`config.mk`:
```
export PLATFORM = ihp-sg13g2
export DESIGN_NAME = chaos_key_loader
export DESIGN_NICKNAME = d
export VERILOG_FILES = /design/src/rtl/chaos_key_loader.sv
export SDC_FILE = /design/constraint.sdc
export NUM_CORES = 1
export LEC_CHECK = 0
export BUFFER_PORTS_ARGS = -buffer_cell sg13g2_buf_2
export CAP_MARGIN = 20
export CORE_AREA = 25 25 265 172
export DETAILED_ROUTE_END_ITERATION = 12
export DIE_AREA = 0 0 290 197
export GPL_TIMING_DRIVEN = 0
export PLACE_DENSITY_LB_ADDON = 0.08
export SETUP_SLACK_MARGIN = 0.4
export SLEW_MARGIN = 0
export SYNTH_ARGS = -nofsm -noshare
export SYNTH_HDL_FRONTEND = slang
export SYNTH_SLANG_ARGS = --single-unit
```
`constraint.sdc`:
```
create_clock -name clk -period 4.07 [get_ports clk]
set_clock_uncertainty 0.1 [all_clocks]
set_input_delay 0.2035 -clock clk [delete_from_list [all_inputs] [get_ports clk]]
set_output_delay 0.2035 -clock clk [all_outputs]
set_load 0.01 [all_outputs]
```
`src/rtl/chaos_key_loader.sv`:
```
// Assembles a framed 96-bit key (header, 12 key bytes, XOR checksum) from UART bytes and commits it at a pipeline safe point.
// Optional CHAOS_KEY_LOCK_EN: after the first commit, any further frame header is rejected until reset.
module chaos_key_loader #(
  parameter logic [7:0]  HEADER         = 8'hA5,
  parameter int unsigned TIMEOUT_CYCLES = 100000,
  parameter logic [95:0] RESET_KEY      = 96'h0
) (
  input  logic        clk,
  input  logic        Rst,
  input  logic [7:0]  rx_data,
  input  logic        rx_valid,
  input  logic        commit_ok,
  output logic [95:0] key,
  output logic        key_valid,
  output logic        busy,
  output logic        frame_ok,
  output logic        frame_err,
  output logic [1:0]  err_code
);

  localparam int TW = $clog2(TIMEOUT_CYCLES + 1);

  typedef enum logic [1:0] {IDLE, KEY, CHK, COMMIT} state_t;

  state_t        state, state_nx;
  logic [95:0]   shadow, shadow_nx;
  logic [95:0]   key_nx;
  logic [3:0]    cnt, cnt_nx;
  logic [7:0]    csum, csum_nx;
  logic [TW-1:0] timer, timer_nx;
  logic          key_valid_nx, frame_ok_nx, frame_err_nx;
  logic [1:0]    err_code_nx;
  logic          timeout;
  logic          header_blocked;
  logic          commit_now;

`ifdef CHAOS_KEY_LOCK_EN
  logic locked;

  always_ff @(posedge clk or posedge Rst) begin
    if (Rst) begin
      locked <= 1'b0;
    end else if (commit_now) begin
      locked <= 1'b1;
    end
  end

  assign header_blocked = locked;
`else
  assign header_blocked = 1'b0;
`endif

  // The last silent cycle before the limit; the timer is cleared by every byte.
  assign timeout    = (timer == TW'(TIMEOUT_CYCLES - 1));
  assign commit_now = (state == COMMIT) && commit_ok;
  assign busy       = (state != IDLE);

  always_ff @(posedge clk or posedge Rst) begin
    if (Rst) begin
      state     <= IDLE;
      shadow    <= '0;
      cnt       <= '0;
      csum      <= '0;
      timer     <= '0;
      key       <= RESET_KEY;
      key_valid <= 1'b0;
      frame_ok  <= 1'b0;
      frame_err <= 1'b0;
      err_code  <= 2'b00;
    end else begin
      state     <= state_nx;
      shadow    <= shadow_nx;
      cnt       <= cnt_nx;
      csum      <= csum_nx;
      timer     <= timer_nx;
      key       <= key_nx;
      key_valid <= key_valid_nx;
      frame_ok  <= frame_ok_nx;
      frame_err <= frame_err_nx;
      err_code  <= err_code_nx;
    end
  end

  always_comb begin
    state_nx     = state;
    shadow_nx    = shadow;
    cnt_nx       = cnt;
    csum_nx      = csum;
    timer_nx     = timer;
    key_nx       = key;
    key_valid_nx = key_valid;
    frame_ok_nx  = 1'b0;
    frame_err_nx = 1'b0;
    err_code_nx  = err_code;

    case (state)
      IDLE: begin
        if (rx_valid && rx_data == HEADER) begin
          if (header_blocked) begin
            frame_err_nx = 1'b1;
            err_code_nx  = 2'b11;
          end else begin
            state_nx  = KEY;
            shadow_nx = '0;
            cnt_nx    = '0;
            csum_nx   = '0;
            timer_nx  = '0;
          end
        end
      end

      KEY: begin
        if (rx_valid) begin
          shadow_nx[95 - 8*cnt -: 8] = rx_data;
          csum_nx  = csum ^ rx_data;
          timer_nx = '0;
          if (cnt == 4'd11) begin
            state_nx = CHK;
          end else begin
            cnt_nx = cnt + 4'd1;
          end
        end else if (timeout) begin
          state_nx     = IDLE;
          frame_err_nx = 1'b1;
          err_code_nx  = 2'b10;
        end else begin
          timer_nx = timer + 1'b1;
        end
      end

      CHK: begin
        if (rx_valid) begin
          timer_nx = '0;
          if (rx_data == csum) begin
            state_nx = COMMIT;
          end else begin
            state_nx     = IDLE;
            frame_err_nx = 1'b1;
            err_code_nx  = 2'b01;
          end
        end else if (timeout) begin
          state_nx     = IDLE;
          frame_err_nx = 1'b1;
          err_code_nx  = 2'b10;
        end else begin
          timer_nx = timer + 1'b1;
        end
      end

      COMMIT: begin
        if (commit_ok) begin
          key_nx       = shadow;
          key_valid_nx = 1'b1;
          frame_ok_nx  = 1'b1;
          state_nx     = IDLE;
        end
      end

      default: state_nx = IDLE;
    endcase
  end

endmodule

```
Yosys cells after proc, flatten, opt, wreduce, memory -nomap -nowiden
Cells that the tools add are included.

Add/sub/neg operators: 4. Equal/unequal tests: 15. Shift operators: 2. Multiplexer cells: 35. Bitwise operators: 1. Reductions and logical operators: 13.

Operators by type and width (number): 96-bit 2-to-1 mux (2); 96-bit one-hot mux with 2 select lines (1); 8-bit by 34-bit variable shift with 103-bit output (first input constant) (1); 8-bit by 34-bit variable part select with 103-bit output (1); 96-bit bitwise mux (1); 17-bit 2-to-1 mux (3); 32-bit negation with 34-bit output (1); 17-bit one-hot mux with 2 select lines (1); 2-bit 2-to-1 mux (11); 17-bit by 1-bit adder with 17-bit output (second input constant) (1); 17-bit == test (second input constant) (1); 8-bit 2-to-1 mux (2); 8-bit one-hot mux with 2 select lines (1); 4-bit 2-to-1 mux (3); 3-bit AND reduction (4); 2-bit != test (second input constant) (5); 3-bit != test (second input constant) (3); 8-bit == test (1); 8-bit == test (second input constant) (1); 2-bit one-hot mux with 4 select lines (1); 4-bit one-hot mux with 2 select lines (1); 2-bit nonzero test (4); 7-bit by 7-bit subtractor with 8-bit output (first input constant) (1); 8-bit XOR (1); 12 further kinds (18).

Register bits: 228. Input bits: 12.

Logic depth before layout (Yosys ltp)
Gate-level depths: netlist of run 1.

Depth in word-level cells: 6. Depth in mapped cells: 10.

Worst setup path after synthesis of run 1
OpenSTA, ideal clock, no wires.

Path kind: input to register. Start: in rx_data[6]. End: reg shadow[32]. Arrival: 1143 ps. Required time: 3842 ps. Setup slack: 2698 ps. Cell stages on the path: 10. Buffers on the path: 4. Cells stage by stage: nand2b_1 > nor4_2 > nand3_1 > buf_2 > a21o_1 > buf_4 > buf_8 > or2_1 > buf_4 > o21ai_1.

Longest elaborated chain between the ends: 4.

Ends and longest elaborated chain: start: declaration (RTL line 10) `input logic [7:0] rx_data,`; 8-bit by 34-bit variable part select with 103-bit output / 8-bit == test (equally long branches) (RTL line 114, 98); 96-bit bitwise mux / 1-bit logical AND (equally long branches) (RTL line 114, 98); 96-bit 2-to-1 mux / 2-bit != test (equally long branches); 96-bit one-hot mux with 2 select lines / 3-bit AND reduction (equally long branches); end signal: assignment (RTL line 72) `shadow <= shadow_nx;`; end: declaration (RTL line 26) `logic [95:0] shadow, shadow_nx;`.

Parallel ways exist; a longest one is shown, timed or not. The select of a mux whose other input is x is not followed. A chain may end at the register's enable or synchronous reset.

Final worst setup path of run 1
Start: reg timer[0]. End: reg timer[8].

Longest elaborated chain between the ends: 4.

Ends and longest elaborated chain: start: declaration (RTL line 30) `logic [TW-1:0] timer, timer_nx;`; start signal: assignment (RTL line 75) `timer <= timer_nx;`; 17-bit by 1-bit adder with 17-bit output (RTL line 127, 146); 17-bit 2-to-1 mux (RTL line 122, 141); 17-bit 2-to-1 mux (RTL line 132) `if (rx_valid) begin`; 17-bit one-hot mux with 2 select lines (RTL line 96) `case (state)`.

Parallel ways exist; a longest one is shown, timed or not. The select of a mux whose other input is x is not followed.

==> impl_metrics.yaml, run 1 <==
power:
  combPwrFrac_pct: 11.5
  power_density_nw_per_um2: 293
  p_int_w: 0.00495
  p_sw_share_pct: 19.1
  power.switching_w: 0.00117
  irDropWorstVdd_v: 0.00599
  leakage_nw: 986
  clkPwrFrac_pct: 32.2
  p_seq_share_pct: 56.4
  total_power_w: 0.00612
sta:
  slew_headroom_pct: 85.7
  period_share_pct: 48.7
  drv_fanout: 0
  rsz0062_at_grt: "no"
  slew_violations: 0
  timing.fmax_ghz: 0.505
  setup_viol_count_final: 0
  hold_violations: 0
  finalSetupTns_ns: 0
  min_period_ns: 1.98
  worst_pin_slew_ns: 0.360
floorplan:
  die_w_um: 290
  die_h_um: 197
  coreArea_sq_um: 34400
  nWellTaps: 0
  io_pins: 114
  placementRows: 38
  die_area_sq_um: 57100
  start_util_pct: 51.4
critical_path:
  critPathCaptureType: "register"
  r2r_slack_ns: 2.09
  cp.required_ns: 4.13
  ff2ff_path_depth: 12
  cp_max_fo: 8
  critPathKind: "register to register"
  crit_arrival_ns: 2.04
  timing.rr.end: "timer[8]"
  rr_startpoint: "timer[0]"
  start_kind: "register"
min_path:
  hold-path-endpoint: "csum[3]"
  hold_path.startpoint: "rx_data[3]"
  hp-class: "input port to register"
  hold_depth: 3
cts:
  cts-root-buf: "buf_8"
  post-cts-setup-buffers: 0
  clock_latency_ns: 0.29
  hold_buffers: 0
  clk_pin_slew_ns: 0.03
  clock_path_buffers: 3
  cts_tree: "done"
  numCtsBuffers: 38
  post_cts_resize_count: 0
  htreeDepth: 3
  numClockSinks: 228
routing:
  drc: 0
  drt-initial-drc-count: 327
  wirelength_mm: 35.4
  vias: 6773
  drtPass1Iterations: 4
  drt.antenna.violating_nets: 0
  via_per_inst: 6.37
  avgRoutedWirePerCell_um: 33.3
synthesis:
  synth_cells: 836
  ys_types: 34
  synthFlopType: "dfrbpq_1"
  synth_fp_nets: 848
  yosysSeqAreaShare_pct: 63.2
  netlist_area_sq_um: 17700
  syn_area_per_cell_sq_um: 21.1
  ys_seq_elements: 228
  yosys_warnings: 1
global_routing:
  use_metal4_pct: 0
  grt_use_metal3_pct: 14.9
  grt_max_degree: 9
  grtUsagemetal2_pct: 17.5
  antenna_found_initial: 0
  grt_pass1_wl_mm: 54.1
  grt_pass1_vias: 7573
  gr-total-overflow: 0
  grt_usage_pct: 8.05
  grt-busiest-layer: "Metal2"
job:
  drv_cap: 0
placement:
  port_buffers: 113
  place_congestion: 0.519
  dp_hpwl_mm: 26.4
outcome:
  outcome: "finished clean"
finish:
  area_growth_pct: 18.3
  n_antenna_cell: 0
  final_util_pct: 60.8
  drive_gt1_share_pct: 18.8
  layout.nets: 1074
## cell usage after synthesis, types with 2 or more instances
| cell | instances | area (sq um) |
|---|---|---|
| nand3b_1 | 2 | 25.4 |
| a21o_1 | 2 | 25.4 |
| buf_1 | 33 | 240 |
| nand3_1 | 9 | 81.6 |
| mux2_1 | 97 | 1760 |
| o21ai_1 | 145 | 1320 |
| nor2b_1 | 9 | 81.6 |
| or3_1 | 11 | 140 |
| buf_2 | 24 | 218 |
| inv_1 | 10 | 54.4 |
| a21oi_1 | 20 | 181 |
| a221oi_1 | 12 | 174 |
| nor4_1 | 3 | 32.7 |
| xnor2_1 | 2 | 29.0 |
| buf_4 | 11 | 160 |
| nor3_2 | 2 | 32.7 |
| and3_1 | 2 | 25.4 |
| nor3_1 | 4 | 36.3 |
| buf_8 | 2 | 47.2 |
| nand4_1 | 8 | 87.1 |
| nor2_1 | 18 | 131 |
| or4_1 | 3 | 43.5 |
| dfrbpq_1 | 228 | 11200 |
| nand2b_1 | 115 | 1040 |
| or2_1 | 16 | 145 |
| nand2_1 | 36 | 261 |
| and2_1 | 5 | 45.4 |
## cells in the final DEF, fill, tap and decap left out, types with 2 or more instances in the layout
cell,synthesis,layout
dfrbpq_1,228,228
o21ai_1,145,145
buf_2,24,137
nand2b_1,115,115
buf_1,33,106
mux2_1,97,97
nand2_1,36,36
buf_16,0,32
a21oi_1,20,20
nor2_1,18,18
or2_1,16,16
a221oi_1,12,12
buf_4,11,11
buf_8,2,11
or3_1,11,11
inv_1,10,9
nand3_1,9,9
nor2b_1,9,9
nand4_1,8,8
and2_1,5,5
nor3_1,4,4
nor4_1,3,3
or4_1,3,3
inv_4,1,2
nor3_2,2,2
a21o_1,2,2
xnor2_1,2,2
nand3b_1,2,2
and3_1,2,2
## final cells by class
type	instances	area, sq um
clock buffer	41	1660
timing repair buffer	186	1550
inverter	11	67.1
clock inverter	1	10.9
fill	1712	13500
sequential	228	11200
buffer	70	664
multi-input combinational	527	5780
## layer usage
layer / vias up / routed length, um
Metal1: 3517 / -
Metal2: 3183 / 17000
Metal3: 73 / 17900
Metal4: 0 / 502
Metal5: - / 0
## state kept, by name (all words and copies together), names as in the netlist
register   flops
cnt            4
csum           8
err_code       2
frame_err      1
frame_ok       1
key           96
key_valid      1
shadow        96
state          2
timer         17
## through the flow
step	hold WS [ns]	instances	worst slack, ns	area, sq um
finish	0.0359	1064	2.09	20900
global placement	0.175	949	0.664	18700
global route	0.0121	1064	1.92	20900
detailed placement	0.178	1022	2.08	19200
CTS	0.0189	1064	2.10	20900
floorplan	0.167	836	1.60	17700
## critical path, cell delays in order, from the launching register on
cell and delay (ns):
dfrbpq_1 0.23, nand4_1 0.12, buf_2 0.12, nor4_1 0.16, nand3b_1 0.11, buf_2 0.11
a21oi_2 0.09, buf_4 0.12, buf_1 0.18, buf_8 0.13, buf_1 0.19, o21ai_1 0.12
a21oi_1 0.08
## power groups by stage
stage	Clock, W	Sequential [W]	Combinational, W
finish	0.00197	0.00345	0.000701
CTS	0.00198	0.00345	0.000698
global route	0.00206	0.00347	0.000771
global placement	0	0.00349	0.000644
detailed placement	0	0.00347	0.000696
floorplan	0	0.00346	0.000476
## logic make-up after synthesis
kind of cell / share of synthesized area [%]
and+or+nand+nor: 12.8
muxes: 9.95
DFF: 63.2
AOI/OAI and AO/OA: 9.74
xor gates and xnor gates: 0.246
buffers and inverters: 4.13
## worst max path at each step
stage	startpoint	endpoint	cells past startpoint
global placement	Rst	key[14]	2
CTS	timer[0]	timer[8]	12
detailed placement	rx_data[6]	csum[0]	13
global route	timer[0]	timer[16]	12
floorplan	Rst	cnt[0]	1
finish	timer[0]	timer[8]	12
Note: power is estimated with default switching activity, not from simulation.
==> run 2: changes to the inputs <==
Clock period 4.07 ns to 1.8 ns, I/O delays scaled along.
==> run 2 against run 1 <==
  * Via count up 4.5%
  * Die area stayed put
  * Utilization increased by 4.4 points
  * Final area rose by 7.2%
==> impl_metrics.yaml, run 2 (synthesis results as in run 1) <==
finish:
  fillers: 1593
  n_antenna_cell: 0
  drive_gt1_share_pct: 25.7
  layout.nets: 1144
  reg_top3: "key x96, shadow x96, timer x17"
  layout_common_cells: "221 x dfrbpq_1, 158 x buf_2, 145 x o21ai_1"
  mostFrequentLayoutCell: "dfrbpq_1"
  area_growth_pct: 26.8
min_path:
  hp-class: "input port to register"
  hold-path-endpoint: "csum[3]"
  hold_path.startpoint: "rx_data[3]"
  hold_depth: 4
placement:
  place_congestion: 0.519
  dp_hpwl_mm: 26.3
  port_buffers: 113
  pre_cts_ws_ns: -0.210
cts:
  clk_pin_slew_ns: 0.03
  cts-root-buf: "buf_8"
  numClockSinks: 228
  htreeDepth: 3
  cts_tree: "done"
  clock_path_buffers: 3
  clock_latency_ns: 0.29
  numCtsBuffers: 38
critical_path:
  start_kind: "register"
  cp_max_fo: 3
  cp_cell_sequence: "buf_8 -> nor2b_2 -> nand4_1 -> buf_1 -> buf_1 -> buf_1 -> buf_1 -> buf_1 -> buf_1 -> buf_1 -> nor4_2 -> nor2_2 -> nand2_1 -> o21ai_1"
  critPathBufInv: 8
  critPathCaptureType: "register"
  rr_startpoint: "timer[7]"
  crit_arrival_ns: 1.68
  cp.required_ns: 1.86
  critPathKind: "register to register"
  timing.rr.end: "timer[1]"
  crit_path_top_delay_cell: "dfrbpq_2"
  r2r_slack_ns: 0.19
  ff2ff_path_depth: 14
  critPathMostFrequentCell: "buf_1"
  max_stage_delay_ns: 0.19
  crit_family: "simple AND/OR/NAND/NOR gates"
floorplan:
  coreArea_sq_um: 34400
  nWellTaps: 0
  die_area_sq_um: 57100
  io_pins: 114
  die_h_um: 197
  die_w_um: 290
  placementRows: 38
  start_util_pct: 51.4
global_routing:
  grt_pass1_vias: 7760
  grt_max_degree: 9
  grt_pass1_wl_mm: 55.3
  antenna_found_initial: 0
  gr-total-overflow: 0
  grt_usage_pct: 8.23
sta:
  slew_violations: 0
  min_period_ns: 1.61
  timing.fmax_ghz: 0.620
  drv_fanout: 0
  slew_headroom_pct: 90.3
  rsz0062_at_grt: "yes"
  setup_viol_count_final: 0
  fin_ws_ns: 0.187
  finalSetupTns_ns: 0
  hold_violations: 0
  period_share_pct: 89.6
  worst_pin_slew_ns: 0.243
routing:
  wirelength_mm: 36.8
  wl_metal2_mm: 17.7
  drt.antenna.violating_nets: 0
  drt-initial-drc-count: 288
  vias: 7081
  drc: 0
  via_per_inst: 6.24
  drtPass1Iterations: 4
  avgRoutedWirePerCell_um: 32.4
  wl_metal3_mm: 18.6
  routed-wl-metal4_um: 487
job:
  drv_cap: 0
power:
  total_power_w: 0.0145
  irDropWorstVdd_v: 0.0245
  power_density_nw_per_um2: 645
  leakage_nw: 934
outcome:
  outcome: "finished clean"
## run 2: changes by cell type in the layout (fill, tap and decap cells not counted), moves of 8 or more
cell,before,now
buf_8,11,32
buf_16,32,40
buf_4,11,20
nand2_2,1,11
nand2_1,36,26
dlygate4sd3_1,0,12
buf_2,137,158
## run 2: how the worst max path moves through the flow
stage | cells past startpoint | to | start | slack (ns)
after detailed placement | 10 | key[92] | state[0] | -0.21
after CTS | 14 | timer[1] | timer[7] | 0.25
after global placement | 7 | key[92] | state[0] | 0.22
after floorplan | 10 | timer[8] | timer[0] | 0.44
after global routing | 14 | timer[6] | timer[7] | 0.11
final | 14 | timer[1] | timer[7] | 0.19
## run 2: metrics by stage
stage | area [sq um] | hold slack [ns] | util [%] | cells
after floorplan | 17700 | 0.0989 | - | 836
after global placement | 18700 | 0.176 | 54.4 | 949
after detailed placement | 19300 | 0.177 | 56.0 | 1023
after CTS | 22000 | 0.00263 | 64.0 | 1120
after global routing | 22400 | 0.0298 | 65.2 | 1134
final | 22400 | 0.0308 | 65.2 | 1134
## run 2: report_power, final
group	internal (W)	switching [W]	total, W
sequential	0.00760	0.000208	0.00781
combinational	0.00112	0.00108	0.00220
clock	0.00295	0.00150	0.00445
## run 2: timing repair
action,CTS,global route
resized for setup,110,42
setup buffers,43,14
setup endpoints to repair,215,140
pin swaps,21,21
hold endpoints to repair,27,0
hold buffers,12,0
## run 2: per-layer routing
metal   share of wire (%)  vias up  global-route usage, %
Metal1                  -     3656                      -
Metal4                1.3        4                 0.0675
Metal3                 50       91                   15.4
Metal2                 48     3330                   17.6
Metal5              0.063        -                      0
## run 2: area by class of cell
class / instances / area (sq um) / area share, %
sequential: 228 / 11200 / 49.9
clock inverter: 1 / 10.9 / 0.0486
buffer: 70 / 851 / 3.80
timing repair buffer: 256 / 2740 / 12.2
multi-input combinational: 527 / 5890 / 26.3
inverter: 11 / 85.3 / 0.380
clock buffer: 41 / 1660 / 7.42
## run 2: worst register-to-register path: stages (launching register included)
cell and delay (ns):
dfrbpq_2 0.19, buf_8 0.07, nor2b_2 0.09, nand4_1 0.18, buf_1 0.11, buf_1 0.06
buf_1 0.06, buf_1 0.06, buf_1 0.06, buf_1 0.06, buf_1 0.07, nor4_2 0.19
nor2_2 0.10, nand2_1 0.05, o21ai_1 0.06
==> run 3: changes to the inputs <==
==> constraint.sdc (replaced) <==
create_clock -name clk -period 1.8 [get_ports clk]
set_clock_uncertainty 0.1 [all_clocks]
set_input_delay 0.18 -clock clk [delete_from_list [all_inputs] [get_ports clk]]
set_output_delay 0.18 -clock clk [all_outputs]
set_load 0.01 [all_outputs]
==> run 3 against run 2 <==
  * Sequential cell count stayed put
  * Maximum frequency is 0.96% higher
  * Die area stayed put
  * Sequential share of layout area is 0.089 points lower
  * Total power is 0.48% higher
  * Critical path depth stayed put
  * Register-to-register slack better by 0.02 ns
  * Cell count is 0.44% lower
  * Clock-buffer cell count stayed put
==> impl_metrics.yaml, run 3 (synthesis results as in run 1) <==
critical_path:
  cp_cell_sequence: "buf_8 -> nor2b_2 -> nand4_1 -> buf_1 -> buf_1 -> buf_1 -> buf_1 -> buf_1 -> buf_1 -> buf_1 -> nor4_2 -> nor2_2 -> nand2_1 -> o21ai_1"
  timing.rr.end: "timer[1]"
  r2r_slack_ns: 0.20
  crit_end: "timer[1]"
  cp_max_fo: 3
  cp.required_ns: 1.86
  crit_path_top_delay_cell: "dfrbpq_2"
  critPathBufInv: 8
  ff2ff_path_depth: 14
  max_stage_delay_ns: 0.19
  critPathKind: "register to register"
  critPathMostFrequentCell: "buf_1"
  cp.depth: 14
  crit_family: "simple AND/OR/NAND/NOR gates"
  crit_arrival_ns: 1.66
  crit_start: "timer[7]"
  rr_startpoint: "timer[7]"
  critPathCaptureType: "register"
  start_kind: "register"
cts:
  cts_tree: "done"
  clock_path_buffers: 3
  clk_pin_slew_ns: 0.03
  clock_latency_ns: 0.29
  numCtsBuffers: 38
  numClockSinks: 228
  cts-root-buf: "buf_8"
  htreeDepth: 3
sta:
  setup_viol_count_final: 0
  holdWs_ns: 0.0285
  timing.fmax_ghz: 0.626
  period_share_pct: 88.7
  hold_violations: 0
  rsz0062_at_grt: "yes"
  fin_ws_ns: 0.203
  drv_fanout: 0
  min_period_ns: 1.60
  worst_pin_slew_ns: 0.249
  slew_headroom_pct: 90.1
  slew_violations: 0
job:
  drv_cap: 0
placement:
  dp_cells: 1023
  place_congestion: 0.519
  port_buffers: 113
  dp_hpwl_mm: 26.3
  pre_cts_ws_ns: -0.210
routing:
  via_per_inst: 6.25
  drt.antenna.violating_nets: 0
  vias: 7056
  drt-initial-drc-count: 261
  avgRoutedWirePerCell_um: 32.5
  wl_metal3_mm: 18.4
  wirelength_mm: 36.7
  wl_metal2_mm: 17.7
  routed-wl-metal4_um: 541
  drtPass1Iterations: 5
  drc: 0
global_routing:
  gr-total-overflow: 0
  grt_pass1_wl_mm: 55.0
  grt_usage_pct: 8.19
  antenna_found_initial: 0
  grt_max_degree: 9
  grt_pass1_vias: 7695
finish:
  reg_top3: "key x96, shadow x96, timer x17"
  layout.nets: 1139
  mostFrequentLayoutCell: "dfrbpq_1"
  n_antenna_cell: 0
  drive_gt1_share_pct: 25.4
  final_util_pct: 65.3
  fin_cells: 1129
  layout_common_cells: "221 x dfrbpq_1, 154 x buf_2, 145 x o21ai_1"
  area_growth_pct: 27.0
floorplan:
  die_w_um: 290
  io_pins: 114
  placementRows: 38
  coreArea_sq_um: 34400
  die_area_sq_um: 57100
  die_h_um: 197
  start_util_pct: 51.4
  nWellTaps: 0
power:
  power_density_nw_per_um2: 647
  leakage_nw: 930
  irDropWorstVdd_v: 0.00919
min_path:
  hold_depth: 3
  hp-class: "input port to register"
outcome:
  outcome: "finished clean"
==> run 3: cell types whose count changed in the layout (fill, tap and decap cells not counted), sizes merged <==
cell	previous run	this run
buf	355	360
dlygate4sd3	12	2
==> run 3: worst min path at each step <==
| stage | slack, ns | end | startpoint |
|---|---|---|---|
| 6_report | 0.03 | shadow[94] | rx_data[6] |
| 3_3_place_gp | 0.18 | key_valid | key_valid |
| 5_1_grt | 0.001 | shadow[94] | rx_data[6] |
| 3_5_place_dp | 0.18 | key_valid | key_valid |
| 2_1_floorplan | 0.17 | shadow[0] | shadow[0] |
| 4_1_cts | 0.001 | shadow[94] | rx_data[6] |
==> run 3: layout make-up <==
type | instances | area [sq um]
clock buffer | 41 | 1660
fill | 1602 | 11900
inverter | 11 | 85.3
multi-input combinational | 527 | 5880
timing repair buffer | 251 | 2710
sequential | 228 | 11200
clock inverter | 1 | 10.9
buffer | 70 | 927
==> run 3: power by group <==
part	total (W)	internal [W]	switching, W
combinational	0.00228	0.00118	0.00109
sequential	0.00781	0.00760	0.000206
clock	0.00444	0.00295	0.00149
total	0.0145	0.0117	0.00280
==> run 3: timing repair <==
action                                 in CTS  in global routing
endpoints found under the hold margin       2                  0
hold buffers                                2                  0
gates cloned                                0                  0
pin swaps                                  23                 34
setup buffers                              44                 18
setup endpoints to repair                 215                143
gates resized for setup                   116                 42
==> run 3: worst register-to-register path: cells and delay by family (launching register included) <==
| family | cells | stage delay, ns |
|---|---|---|
| compound gates | 1 | 0.06 |
| buf+inv | 8 | 0.54 |
| flops | 1 | 0.19 |
| simple gates | 5 | 0.59 |
==> run 3: metal layers <==
metal   vias up  global-route usage (%)  share of wire, %
Metal1     3651                       -                 -
Metal2     3316                    17.6                48
Metal3       87                    15.3                50
Metal4        2                  0.0675               1.5
Metal5        -                       0            0.0055
==> run 3: through the flow <==
| step | setup TNS, ns | instance area, sq um | total power, W |
|---|---|---|---|
| after floorplan | 0 | 17700 | 0.00887 |
| final | 0 | 22500 | 0.0145 |
| after global routing | 0 | 22500 | 0.0150 |
| after detailed placement | -7.06 | 19300 | 0.00944 |
| after global placement | 0 | 18700 | 0.00933 |
| after CTS | 0 | 21900 | 0.0143 |
